<file path="src/rtl/rc4_ksa_engine_if.sv">
// rc4_ksa_engine_if: start/busy/done handshake plus single-port S-memory bus of the RC4 KSA engine
interface rc4_ksa_engine_if #(
  parameter int KEY_BYTES = 3,
  parameter int ADDR_W    = 8
);
  logic                   start;
  logic                   fill_en;
  logic [KEY_BYTES*8-1:0] key;
  logic                   busy;
  logic                   done;
  logic [ADDR_W-1:0]      mem_addr;
  logic [ADDR_W-1:0]      mem_wdata;
  logic                   mem_wren;
  logic [ADDR_W-1:0]      mem_rdata;
  modport master (
    output start, fill_en, key, mem_rdata,
    input  busy, done, mem_addr, mem_wdata, mem_wren
  );
  modport slave (
    input  start, fill_en, key, mem_rdata,
    output busy, done, mem_addr, mem_wdata, mem_wren
  );
endinterface

</file>
<file path="src/rtl/rc4_ksa_engine.sv">
// rc4_ksa_engine: optional S[i]=i fill followed by the RC4 key schedule over one single-port RAM port
module rc4_ksa_engine #(
  parameter int KEY_BYTES = 3,
  parameter int ADDR_W    = 8
) (
  input  logic              clk,
  input  logic              rst_n,
  rc4_ksa_engine_if.slave   bus
);
  localparam int KW = KEY_BYTES > 1 ? $clog2(KEY_BYTES) : 1;
  typedef enum logic [3:0] {IDLE, FILL, RD_I, LAT_I, RD_J, LAT_J, WR_I, WR_J, DONE} state_t;
  state_t            state, state_d;
  logic [ADDR_W-1:0] i, j, si, sj, i_d, j_d, si_d, sj_d, kb;
  logic [ADDR_W-1:0] addr_d, wdata_d;
  logic              wren_d, busy_d, done_d;
  logic [KW-1:0]     kidx, kidx_d;
  logic [7:0]        kbytes [2**KW];
  genvar g;
  for (g = 0; g < 2**KW; g++) begin : g_kb
    if (g < KEY_BYTES) begin : g_key
      assign kbytes[g] = bus.key[KEY_BYTES*8-1-8*g -: 8];
    end else begin : g_pad
      assign kbytes[g] = 8'h00;
    end
  end
  assign kb = ADDR_W'(kbytes[kidx]);
  always_comb begin
    state_d = state;
    i_d     = i;
    j_d     = j;
    kidx_d  = kidx;
    si_d    = si;
    sj_d    = sj;
    case (state)
      IDLE: if (bus.start) begin
        state_d = bus.fill_en ? FILL : RD_I;
        i_d     = '0;
        j_d     = '0;
        kidx_d  = '0;
      end
      FILL: begin
        i_d     = i + ADDR_W'(1);
        state_d = &i ? RD_I : FILL;
      end
      RD_I:  state_d = LAT_I;
      LAT_I: begin
        si_d    = bus.mem_rdata;
        j_d     = j + bus.mem_rdata + kb;
        state_d = RD_J;
      end
      RD_J:  state_d = LAT_J;
      LAT_J: begin
        sj_d    = bus.mem_rdata;
        state_d = WR_I;
      end
      WR_I:  state_d = WR_J;
      WR_J: if (&i) state_d = DONE;
      else begin
        i_d     = i + ADDR_W'(1);
        kidx_d  = kidx == KW'(KEY_BYTES-1) ? '0 : kidx + KW'(1);
        state_d = RD_I;
      end
      default: state_d = IDLE;
    endcase
    // outputs are registered for the state being entered, so the RAM sees them during that state
    addr_d  = (state_d == RD_J || state_d == WR_J) ? j_d : i_d;
    wdata_d = state_d == FILL ? i_d : state_d == WR_I ? sj_d : si_d;
    wren_d  = state_d == FILL || state_d == WR_I || state_d == WR_J;
    busy_d  = state_d != IDLE && state_d != DONE;
    done_d  = state_d == DONE;
  end
  always_ff @(posedge clk or negedge rst_n)
    if (!rst_n) begin
      state         <= IDLE;
      i             <= '0;
      j             <= '0;
      kidx          <= '0;
      si            <= '0;
      sj            <= '0;
      bus.mem_addr  <= '0;
      bus.mem_wdata <= '0;
      bus.mem_wren  <= 1'b0;
      bus.busy      <= 1'b0;
      bus.done      <= 1'b0;
    end else begin
      state         <= state_d;
      i             <= i_d;
      j             <= j_d;
      kidx          <= kidx_d;
      si            <= si_d;
      sj            <= sj_d;
      bus.mem_addr  <= addr_d;
      bus.mem_wdata <= wdata_d;
      bus.mem_wren  <= wren_d;
      bus.busy      <= busy_d;
      bus.done      <= done_d;
    end
endmodule

</file>
<file path="src/flat_wrapper.sv">
// flat-port wrapper written by rule: the top's interface ports become plain ports
module rc4_ksa_engine_flat 
#(
  parameter int KEY_BYTES = 3,
  parameter int ADDR_W    = 8
)
  (clk, rst_n, bus_start, bus_fill_en, bus_key, bus_mem_rdata, bus_busy, bus_done, bus_mem_addr, bus_mem_wdata, bus_mem_wren);
  rc4_ksa_engine_if #(.KEY_BYTES(KEY_BYTES), .ADDR_W(ADDR_W)) bus_i ();
  input  logic clk;
  input  logic rst_n;
  input wire logic [$bits(bus_i.start)-1:0] bus_start;
  input wire logic [$bits(bus_i.fill_en)-1:0] bus_fill_en;
  input wire logic [$bits(bus_i.key)-1:0] bus_key;
  input wire logic [$bits(bus_i.mem_rdata)-1:0] bus_mem_rdata;
  output wire logic [$bits(bus_i.busy)-1:0] bus_busy;
  output wire logic [$bits(bus_i.done)-1:0] bus_done;
  output wire logic [$bits(bus_i.mem_addr)-1:0] bus_mem_addr;
  output wire logic [$bits(bus_i.mem_wdata)-1:0] bus_mem_wdata;
  output wire logic [$bits(bus_i.mem_wren)-1:0] bus_mem_wren;
  assign bus_i.start = bus_start;
  assign bus_i.fill_en = bus_fill_en;
  assign bus_i.key = bus_key;
  assign bus_i.mem_rdata = bus_mem_rdata;
  assign bus_busy = bus_i.busy;
  assign bus_done = bus_i.done;
  assign bus_mem_addr = bus_i.mem_addr;
  assign bus_mem_wdata = bus_i.mem_wdata;
  assign bus_mem_wren = bus_i.mem_wren;
  rc4_ksa_engine #(.KEY_BYTES(KEY_BYTES), .ADDR_W(ADDR_W)) u_core (.clk(clk), .rst_n(rst_n), .bus(bus_i));
endmodule
</file>
<file path="config.mk">
export PLATFORM = asap7
export DESIGN_NAME = rc4_ksa_engine_flat
export DESIGN_NICKNAME = d
export VERILOG_FILES = /design/src/rtl/rc4_ksa_engine_if.sv /design/src/rtl/rc4_ksa_engine.sv /design/src/flat_wrapper.sv
export SDC_FILE = /design/constraint.sdc
export NUM_CORES = 1
export LEC_CHECK = 0
export BUFFER_PORTS_ARGS = -buffer_cell BUFx2_ASAP7_75t_R
export CAP_MARGIN = 10
export CORE_MARGIN = 3
export CORE_UTILIZATION = 45
export CORNER = WC
export CTS_BUF_LIST = BUFx4_ASAP7_75t_R
export CTS_CLUSTER_SIZE = 28
export DETAILED_ROUTE_END_ITERATION = 12
export HOLD_SLACK_MARGIN = 6.0
export PLACE_DENSITY = 0.72
export SYNTH_ARGS = -nofsm -noshare
export SYNTH_HDL_FRONTEND = slang
export SYNTH_SLANG_ARGS = --single-unit
</file>
<file path="constraint.sdc">
# times in ps, capacitances in fF
create_clock -name clk -period 833 [get_ports clk]
set_clock_uncertainty 20 [all_clocks]
set_input_delay 41.65 -clock clk [delete_from_list [all_inputs] [get_ports clk]]
set_output_delay 41.65 -clock clk [all_outputs]
set_load 2 [all_outputs]
</file>
==> results.json, run 1 <==
{
  "max_cap_violations": 0,
  "worst-slew-pin-transition_ps": 268,
  "die_x_um": 16.1,
  "synth.yosys.warnings": 1,
  "place_ws_ps": 50.8,
  "syn-mean-instance-area_um2": 0.137,
  "setup_ws_ps": 46.2,
  "post-synth-top-count-cell": "DFFASRHQNx1",
  "fillers": 565,
  "yosysUniqueCellTypes": 34,
  "cts_made_buffers": 5,
  "cts_resized": 0,
  "place.port_buffers": 54,
  "hp-class": "input pin to register",
  "crit_path_end_kind": "register",
  "ios": 55,
  "gr-usage-all-layers_pct": 4.53,
  "routed_wl_um": 989,
  "finalNetCount": 487,
  "place_congestion": 0.546,
  "cellPowerDensity_nw_per_um2": 7690,
  "slew_viol_final": 0,
  "yosysTopAreaCellShare_pct": 39.9,
  "vias": 3355,
  "cp_slowest_stage_delay_ps": 138,
  "synth.top_cells.by_area": "DFFASRHQNx1 (40%), AO21x1 (5.7%), XNOR2x2 (4.9%)",
  "min_from": "bus_mem_rdata[6]",
  "drt-initial-drc-count": 82,
  "drc": 0,
  "ctsHtreeMaxLevel": 2,
  "setup_viol": 0,
  "diodes": 0,
  "dieHeight_um": 16.1,
  "worstPathArrival_ps": 825,
  "wl_per_cell_um": 1.92,
  "grt_max_degree": 26,
  "fp-row-count": 36,
  "hold_viol_final": 0,
  "crit_family": "adder cells",
  "clk_latency_ps": 85,
  "fmax_mhz": 1270,
  "cp_slowest_cell": "DFFASRHQNx1",
  "syn_area_um2": 45.7,
  "synth_top_cells_by_count": "DFFASRHQNx1 (48), INVx1 (43), AO21x1 (30), AND2x2 (21)",
  "grt.overflow.total": 0,
  "crit_path_cell_trace": "INVx1 > AO21x1 > AO22x1 > FAx1 > FAx1 > INVx1 > MAJx2 > AO21x1 > AO221x1 > XNOR2x2 > AO221x1",
  "crit_start": "u_core.kidx[1]",
  "hpwl_um": 811,
  "drive_above_1_share_pct": 38.3,
  "critPathMaxFanout": 12,
  "clk_pin_slew_worst_paths_ps": 44,
  "ys_seq_area_share_pct": 39.9,
  "vdd_drop_max_uv": 2220,
  "clock-sinks": 48,
  "ctsLongestPathBuffers": 2,
  "worst-endpoint-required_ps": 871,
  "startpoint_type": "register",
  "ys.flop_type": "DFFASRHQNx1",
  "drt-pass1-iter-count": 4,
  "p_leak_nw": 490,
  "critPathKind": "register to register",
  "slew_headroom_pct": 16.2,
  "path_buf_inv": 2,
  "final.period_utilization_pct": 94.5,
  "r2r-start": "u_core.kidx[1]",
  "ant_nets": 0,
  "syn_inst": 333,
  "rsz0062_at_grt": "false",
  "outcome": "finished, final reports clean",
  "fin_crit_ps": 787,
  "synth-seq-cells": 48,
  "die_area_um2": 258,
  "viasPerCell": 6.50,
  "fin_setup_tns_ps": 0,
  "core_area_um2": 97.6,
  "synth_async_sr_flop_share_pct": 100,
  "initial_core_util_pct": 46.8,
  "cts-root-buf": "BUFx4",
  "syn_to_final_growth_pct": 19.7,
  "grt_pass1_wl_mm": 1.55,
  "yosysTopAreaCell": "DFFASRHQNx1",
  "postCtsSetupBuffers": 0,
  "cts_tree": "built",
  "grt_pass1_vias": 3011
}
## worst min-delay path: cells and delay by family
kind                   cells  cell delay, ps
AOI/OAI and AO/OA          1              28
and+or+nand+nor            1              49
buffers and inverters      1              27
## cells in the final DEF, fill, tap and decap left out, types with 3 or more instances in the layout
master	instances
FAx1	8
AO21x2	3
OA211x2	12
MAJx2	5
INVx1	43
AOI21x1	7
DFFASRHQNx1	48
OR2x2	9
NAND2x1	19
XNOR2x2	14
AO21x1	30
AO22x1	5
AND4x1	4
OAI21x1	9
NOR2x1	8
BUFx2	73
TIEHIx1	48
OR4x1	6
OR3x1	13
AND3x1	13
AND2x2	21
BUFx4	5
AO221x1	4
OA21x2	19
## state kept, by name (all words and copies together) (netlist names)
signal                cells
u_core.bus.busy           1
u_core.bus.done           1
u_core.bus.mem_addr       8
u_core.bus.mem_wdata      8
u_core.bus.mem_wren       1
u_core.i                  8
u_core.j                  8
u_core.kidx               2
u_core.si                 8
u_core.state              3
## metal layers
| layer | track usage [%] | wire [um] |
|---|---|---|
| M6 | 0 | 0 |
| M4 | 3.38 | 174 |
| M2 | 9.40 | 335 |
| M7 | 0 | 0 |
| M3 | 8.36 | 447 |
| M5 | 1.09 | 32 |
## power by group
part	switching, mW	total [mW]	internal [mW]
registers	0.0223	0.106	0.0840
logic	0.129	0.285	0.155
clock network	0.0187	0.0289	0.0102
## final cells by class
cell class / count / area [um^2] / share of cell area [%]
clock buffers: 5 / 0.510 / 0.934
clock inverters: 3 / 0.277 / 0.507
inverters: 45 / 2.00 / 3.65
multi-input cells: 222 / 24.2 / 44.2
flip-flops and latches: 48 / 18.2 / 33.3
well taps: 72 / 2.10 / 3.84
tie cells: 48 / 2.10 / 3.84
repair buffers: 73 / 5.32 / 9.74
## cell families after synthesis
kind of cell	after synthesis	share of synthesized area, %
buffers and inverters	62	7.12
flip-flops	48	39.9
other	1	0.0958
XOR/XNOR	16	5.62
AND/OR/NAND/NOR	96	19.1
adder cells (fa/ha/maj)	13	5.01
AO/OA/AOI/OAI	97	23.2
## worst paths after layout
check | end | slack (ps) | cells after the start
setup / recovery | u_core.bus.mem_addr[7] | 46 | 11
hold / removal | u_core.si[6] | 12 | 3
setup reg to reg | u_core.bus.mem_addr[7] | 46 | 11
hold reg to reg | u_core.i[2] | 77 | 1
max in group asynchronous | u_core.bus.mem_wdata[5] | 715 | 4
min in group asynchronous | u_core.state[2] | 19 | 4
## metrics by stage
stage          utilization (%)  hold slack, ps  power, mW  area, um^2  instances
2_1_floorplan                -           -6.60      0.359        47.7        380
3_3_place_gp              54.0            54.1      0.390        52.7        492
3_5_place_dp              54.0            55.2      0.393        52.7        492
4_1_cts                   56.0            11.4      0.422        54.7        516
5_1_grt                   56.0            9.43      0.440        54.7        516
6_report                  56.0            12.1      0.420        54.7        516
## repair_timing
item / 4_1_cts / 5_1_grt
setup endpoints to repair: 0 / 0
hold endpoints to repair: 30 / 0
hold buffers: 16 / 0
Note: power is estimated with default switching activity, not from simulation.
==> run 2: changes to the inputs <==
Settings changed: BUFFER_PORTS_ARGS -buffer_cell BUFx2_ASAP7_75t_R to -buffer_cell BUFx3_ASAP7_75t_R, HOLD_SLACK_MARGIN 6.0 to unset.
==> run 2 against run 1 <==
Against the previous run:
- final cell count fell by 0.19%
- sequential share of layout area decreased by 0.47 points
- critical path depth unchanged
- first-iteration DRC count decreased by 46%
- global-route usage up 0.14 points
- via count is 0.18% higher
- die area unchanged
- critical endpoint unchanged
- largest cell class unchanged
==> results.json, run 2 (synthesized netlist as in run 1, its figures left out) <==
{
  "p_leak_nw": 519,
  "cts_made_buffers": 5,
  "place.port_buffers": 54,
  "path_buf_inv": 2,
  "drt-initial-drc-count": 44,
  "startpoint_type": "register",
  "ant_nets": 0,
  "fp-row-count": 36,
  "clk_latency_ps": 86,
  "netSwitchingFraction_pct": 40.2,
  "fin_setup_tns_ps": 0,
  "worst-slew-pin-transition_ps": 269,
  "drive_above_1_share_pct": 38.1,
  "grt_max_degree": 49,
  "die_x_um": 16.1,
  "diodes": 0,
  "netSwitchingPower_uw": 171,
  "wl_per_cell_um": 1.96,
  "rsz0062_at_grt": "false",
  "initial_core_util_pct": 46.8,
  "vdd_drop_max_uv": 2240,
  "routed_wl_mm": 1.01,
  "place_congestion": 0.541,
  "layout_common_cells": "BUFx3 (54), DFFASRHQNx1 (48), TIEHIx1 (48)",
  "ios": 55,
  "cp_slowest_cell": "DFFASRHQNx1",
  "final_cells": 515,
  "final.period_utilization_pct": 93.7,
  "grt.overflow.total": 0,
  "fin_crit_ps": 780,
  "p_int_uw": 254,
  "hpwl_um": 815,
  "hp-class": "input pin to async pin",
  "seq_power_share_pct": 25.1,
  "grt_pass1_vias": 3137,
  "setup_viol": 0,
  "ctsLongestPathBuffers": 2,
  "cp_slowest_stage_delay_ps": 137,
  "max_cap_violations": 0,
  "drc": 0,
  "crit_path_cell_trace": "INVx1 > AO21x1 > AO22x1 > FAx1 > FAx1 > INVx1 > MAJx2 > AO21x1 > AO221x1 > XNOR2x2 > AO221x1",
  "worst-endpoint-required_ps": 871,
  "crit_path_end_kind": "register",
  "power.clock.fraction_pct": 6.7,
  "core_area_um2": 97.6,
  "finalNetCount": 486,
  "worstPathArrival_ps": 819,
  "viasPerCell": 6.53,
  "critPathKind": "register to register",
  "slew_viol_final": 0,
  "critPathMaxFanout": 12,
  "cellPowerDensity_nw_per_um2": 7670,
  "drt-pass1-iter-count": 4,
  "p_comb_share_pct": 68.2,
  "clock-sinks": 48,
  "cts_tree": "built",
  "gr-usage-all-layers_pct": 4.66,
  "outcome": "finished, final reports clean",
  "layout_commonest_cell": "BUFx3",
  "die_area_um2": 258,
  "clk_pin_slew_worst_paths_ps": 42,
  "grt_pass1_wl_mm": 1.59,
  "cts-root-buf": "BUFx4",
  "fmax_mhz": 1280,
  "hold_viol_final": 0,
  "cts_hold_buffers": 16,
  "slew_headroom_pct": 15.9,
  "postLayoutCoreUtil_pct": 56.8,
  "dp.cells": 491,
  "crit_family": "adder cells",
  "dieHeight_um": 16.1,
  "ctsHtreeMaxLevel": 2,
  "vias": 3361,
  "syn_to_final_growth_pct": 21.5,
  "postCtsSetupBuffers": 0
}
run 2: cell count changes in the layout (fill, tap and decap cells not counted), sizes merged:
| cell | previous run | this run |
|---|---|---|
| BUF | 78 | 77 |
run 2: worst register-to-register path: stages, from the launching register on:
cell and delay, ps:
DFFASRHQNx1 137, INVx1 56, AO21x1 44, AO22x1 45, FAx1 127, FAx1 78
INVx1 31, MAJx2 50, AO21x1 35, AO221x1 46, XNOR2x2 46, AO221x1 40
run 2: worst paths after layout:
path                       slack [ps]  cells after the start                endpoint           start
max in group asynchronous         746                      4            u_core.si[1]           rst_n
min                                 2                      4            u_core.si[6]           rst_n
max                                53                     11  u_core.bus.mem_addr[7]  u_core.kidx[1]
min in group clk                    9                      4             u_core.j[0]      bus_key[8]
max reg2reg                        53                     11  u_core.bus.mem_addr[7]  u_core.kidx[1]
min reg2reg                        78                      1             u_core.i[2]     u_core.i[2]
run 2: cell type report:
type,instances,area (um^2)
Sequential cell,48,18.2
Multi-Input combinational cell,222,24.2
Tie cell,48,2.10
Timing Repair Buffer,72,6.11
Clock inverter,3,0.277
Clock buffer,5,0.510
Inverter,45,2.00
Fill cell,548,42.2
Tap cell,72,2.10
run 2: stage by stage:
| step | instance area [um^2] | setup WS [ps] | total power, mW | hold WS [ps] |
|---|---|---|---|---|
| 2_1_floorplan | 47.7 | 107 | 0.359 | -6.60 |
| 3_3_place_gp | 53.4 | 73.1 | 0.394 | 64.8 |
| 3_5_place_dp | 53.4 | 51.0 | 0.398 | 65.2 |
| 4_1_cts | 55.4 | 45.2 | 0.427 | 3.86 |
| 5_1_grt | 55.4 | 11.3 | 0.445 | 2.82 |
| 6_report | 55.4 | 52.8 | 0.425 | 1.88 |
run 2: power by group through the flow:
| stage | Clock [mW] | Combinational [mW] | Sequential [mW] |
|---|---|---|---|
| 6_report | 0.0287 | 0.290 | 0.107 |
| 5_1_grt | 0.0309 | 0.305 | 0.109 |
| 3_3_place_gp | 0 | 0.286 | 0.108 |
| 2_1_floorplan | 0 | 0.261 | 0.0975 |
| 3_5_place_dp | 0 | 0.290 | 0.108 |
| 4_1_cts | 0.0292 | 0.291 | 0.107 |
run 2: routing by layer:
layer | vias to the layer above | GRT usage (%) | wire [um]
M2 | 1832 | 9.47 | 345
M3 | 219 | 8.76 | 448
M1 | 1276 | - | -
M6 | 0 | 0 | 0
M4 | 34 | 3.21 | 172
M7 | - | 0 | 0
M5 | 0 | 1.46 | 40
==> run 3: changes to the inputs <==
Settings changed: CORE_ASPECT_RATIO set to 1.4.
==> run 3 against run 2 <==
Against the previous run:
- worst hold slack lost 1.2 ps
- setup slack gained 3.2 ps
- sequential power is essentially flat
==> results.json, run 3 (synthesized netlist as in run 1, its figures left out) <==
{
  "fp-row-count": 43,
  "p_comb_share_pct": 68.1,
  "slew_viol_final": 0,
  "hpwl_um": 818,
  "power.clock.fraction_pct": 6.9,
  "routed_wl_mm": 1.00,
  "ctsLongestPathBuffers": 2,
  "startpoint_type": "register",
  "rsz0062_at_grt": "false",
  "rrSetupSlack_ps": 56,
  "syn_to_final_growth_pct": 22.5,
  "outcome": "finished, final reports clean",
  "postLayoutCoreUtil_pct": 56.8,
  "die_area_um2": 260,
  "fillers": 556,
  "clk_pin_slew_worst_paths_ps": 45,
  "final.period_utilization_pct": 93.3,
  "place_congestion": 0.571,
  "cts_tree": "built",
  "fmax_mhz": 1290,
  "die_x_um": 14.5,
  "finalNetCount": 487,
  "critPathKind": "register to register",
  "drt-initial-drc-count": 66,
  "diodes": 0,
  "drive_above_1_share_pct": 38.3,
  "reg2reg_depth": 11,
  "vdd_drop_max_uv": 3050,
  "cts_made_buffers": 5,
  "place.port_buffers": 54,
  "clock-sinks": 48,
  "r2r-start": "u_core.kidx[1]",
  "viasPerCell": 6.24,
  "core_area_um2": 98.4,
  "drc": 0,
  "final_cells": 530,
  "hp-class": "input pin to async pin",
  "seq_power_share_pct": 25.0,
  "ctsHtreeMaxLevel": 2,
  "clk_latency_ps": 87,
  "critPathMaxFanout": 12,
  "fin_crit_ps": 777,
  "p_int_uw": 254,
  "layout_common_cells": "BUFx3 (54), DFFASRHQNx1 (48), TIEHIx1 (48)",
  "ant_nets": 0,
  "max_cap_violations": 0,
  "wl_per_cell_um": 1.89,
  "p_leak_nw": 520,
  "rr_endpoint": "u_core.bus.mem_addr[7]",
  "cts-root-buf": "BUFx4",
  "gr-usage-all-layers_pct": 4.67,
  "layout_commonest_cell": "BUFx3",
  "hold_viol_final": 0,
  "netSwitchingPower_uw": 172,
  "grt_pass1_wl_mm": 1.59,
  "fin_setup_tns_ps": 0,
  "crit_path_end_kind": "register",
  "slew_headroom_pct": 29.6,
  "grt_pass1_vias": 3113,
  "cellPowerDensity_nw_per_um2": 7620,
  "setup_viol": 0,
  "grt_max_degree": 49,
  "dp.cells": 506,
  "initial_core_util_pct": 46.4,
  "worst-endpoint-required_ps": 878,
  "dieHeight_um": 17.9,
  "grt.overflow.total": 0,
  "drt-pass1-iter-count": 3,
  "netSwitchingFraction_pct": 40.3,
  "worstPathArrival_ps": 822,
  "vias": 3308,
  "worst-slew-pin-transition_ps": 225,
  "ios": 55
}
run 3: metal layers:
metal	global-route usage [%]	up-vias	routed length, um
M1	-	1278	-
M2	8.83	1817	326
M3	9.19	180	491
M4	2.94	33	138
M5	1.92	0	47
M6	0	0	0
M7	0	-	0
run 3: area by class of cell:
class                      instances  area [um^2]  share of cell area, %
clock buffer                       5        0.510                  0.912
tie                               48         2.10                   3.75
inverter                          45         2.00                   3.57
tap                               86         2.51                   4.48
clock inverter                     3        0.277                  0.495
sequential                        48         18.2                   32.5
timing repair buffer              73         6.18                   11.1
multi-input combinational        222         24.2                   43.2
run 3: critical path, cell delays in order, from the launching register on:
cell and delay [ps]:
DFFASRHQNx1 138, INVx1 50, AO21x1 41, AO22x1 44, FAx1 130, FAx1 78
INVx1 31, MAJx2 50, AO21x1 35, AO221x1 47, XNOR2x2 47, AO221x1 41
run 3: power groups by stage:
| stage | sequential (mW) | combinational (mW) | clock, mW |
|---|---|---|---|
| after detailed placement | 0.108 | 0.290 | 0 |
| after global placement | 0.108 | 0.286 | 0 |
| final | 0.107 | 0.290 | 0.0293 |
| after global routing | 0.109 | 0.304 | 0.0313 |
| after CTS | 0.107 | 0.291 | 0.0297 |
| after floorplan | 0.0975 | 0.261 | 0 |
run 3: repair_timing:
item | in CTS | in global routing
endpoints found under the hold margin | 55 | 0
setup buffers | 0 | 0
hold buffers | 16 | 0
run 3: stage by stage:
stage / worst slack (ps) / hold slack [ps] / power [mW] / cell area, um^2
after floorplan: 107 / -6.60 / 0.359 / 47.7
after global placement: 73.4 / 64.3 / 0.394 / 53.9
after detailed placement: 55.4 / 64.7 / 0.398 / 53.9
after CTS: 54.8 / 0.274 / 0.428 / 55.9
after global routing: 21.3 / 0.201 / 0.444 / 55.9
final: 56.0 / 0.723 / 0.426 / 55.9
run 3: how the worst max path moves through the flow:
stage / start / to / slack, ps / cells past startpoint
global route: u_core.kidx[1] / u_core.bus.mem_addr[7] / 21 / 11
detailed placement: u_core.kidx[1] / u_core.bus.mem_addr[7] / 55 / 11
global placement: u_core.kidx[1] / u_core.bus.mem_addr[7] / 73 / 13
finish: u_core.kidx[1] / u_core.bus.mem_addr[7] / 56 / 11
floorplan: u_core.kidx[1] / u_core.bus.mem_addr[7] / 107 / 12
CTS: u_core.kidx[1] / u_core.bus.mem_addr[7] / 55 / 11
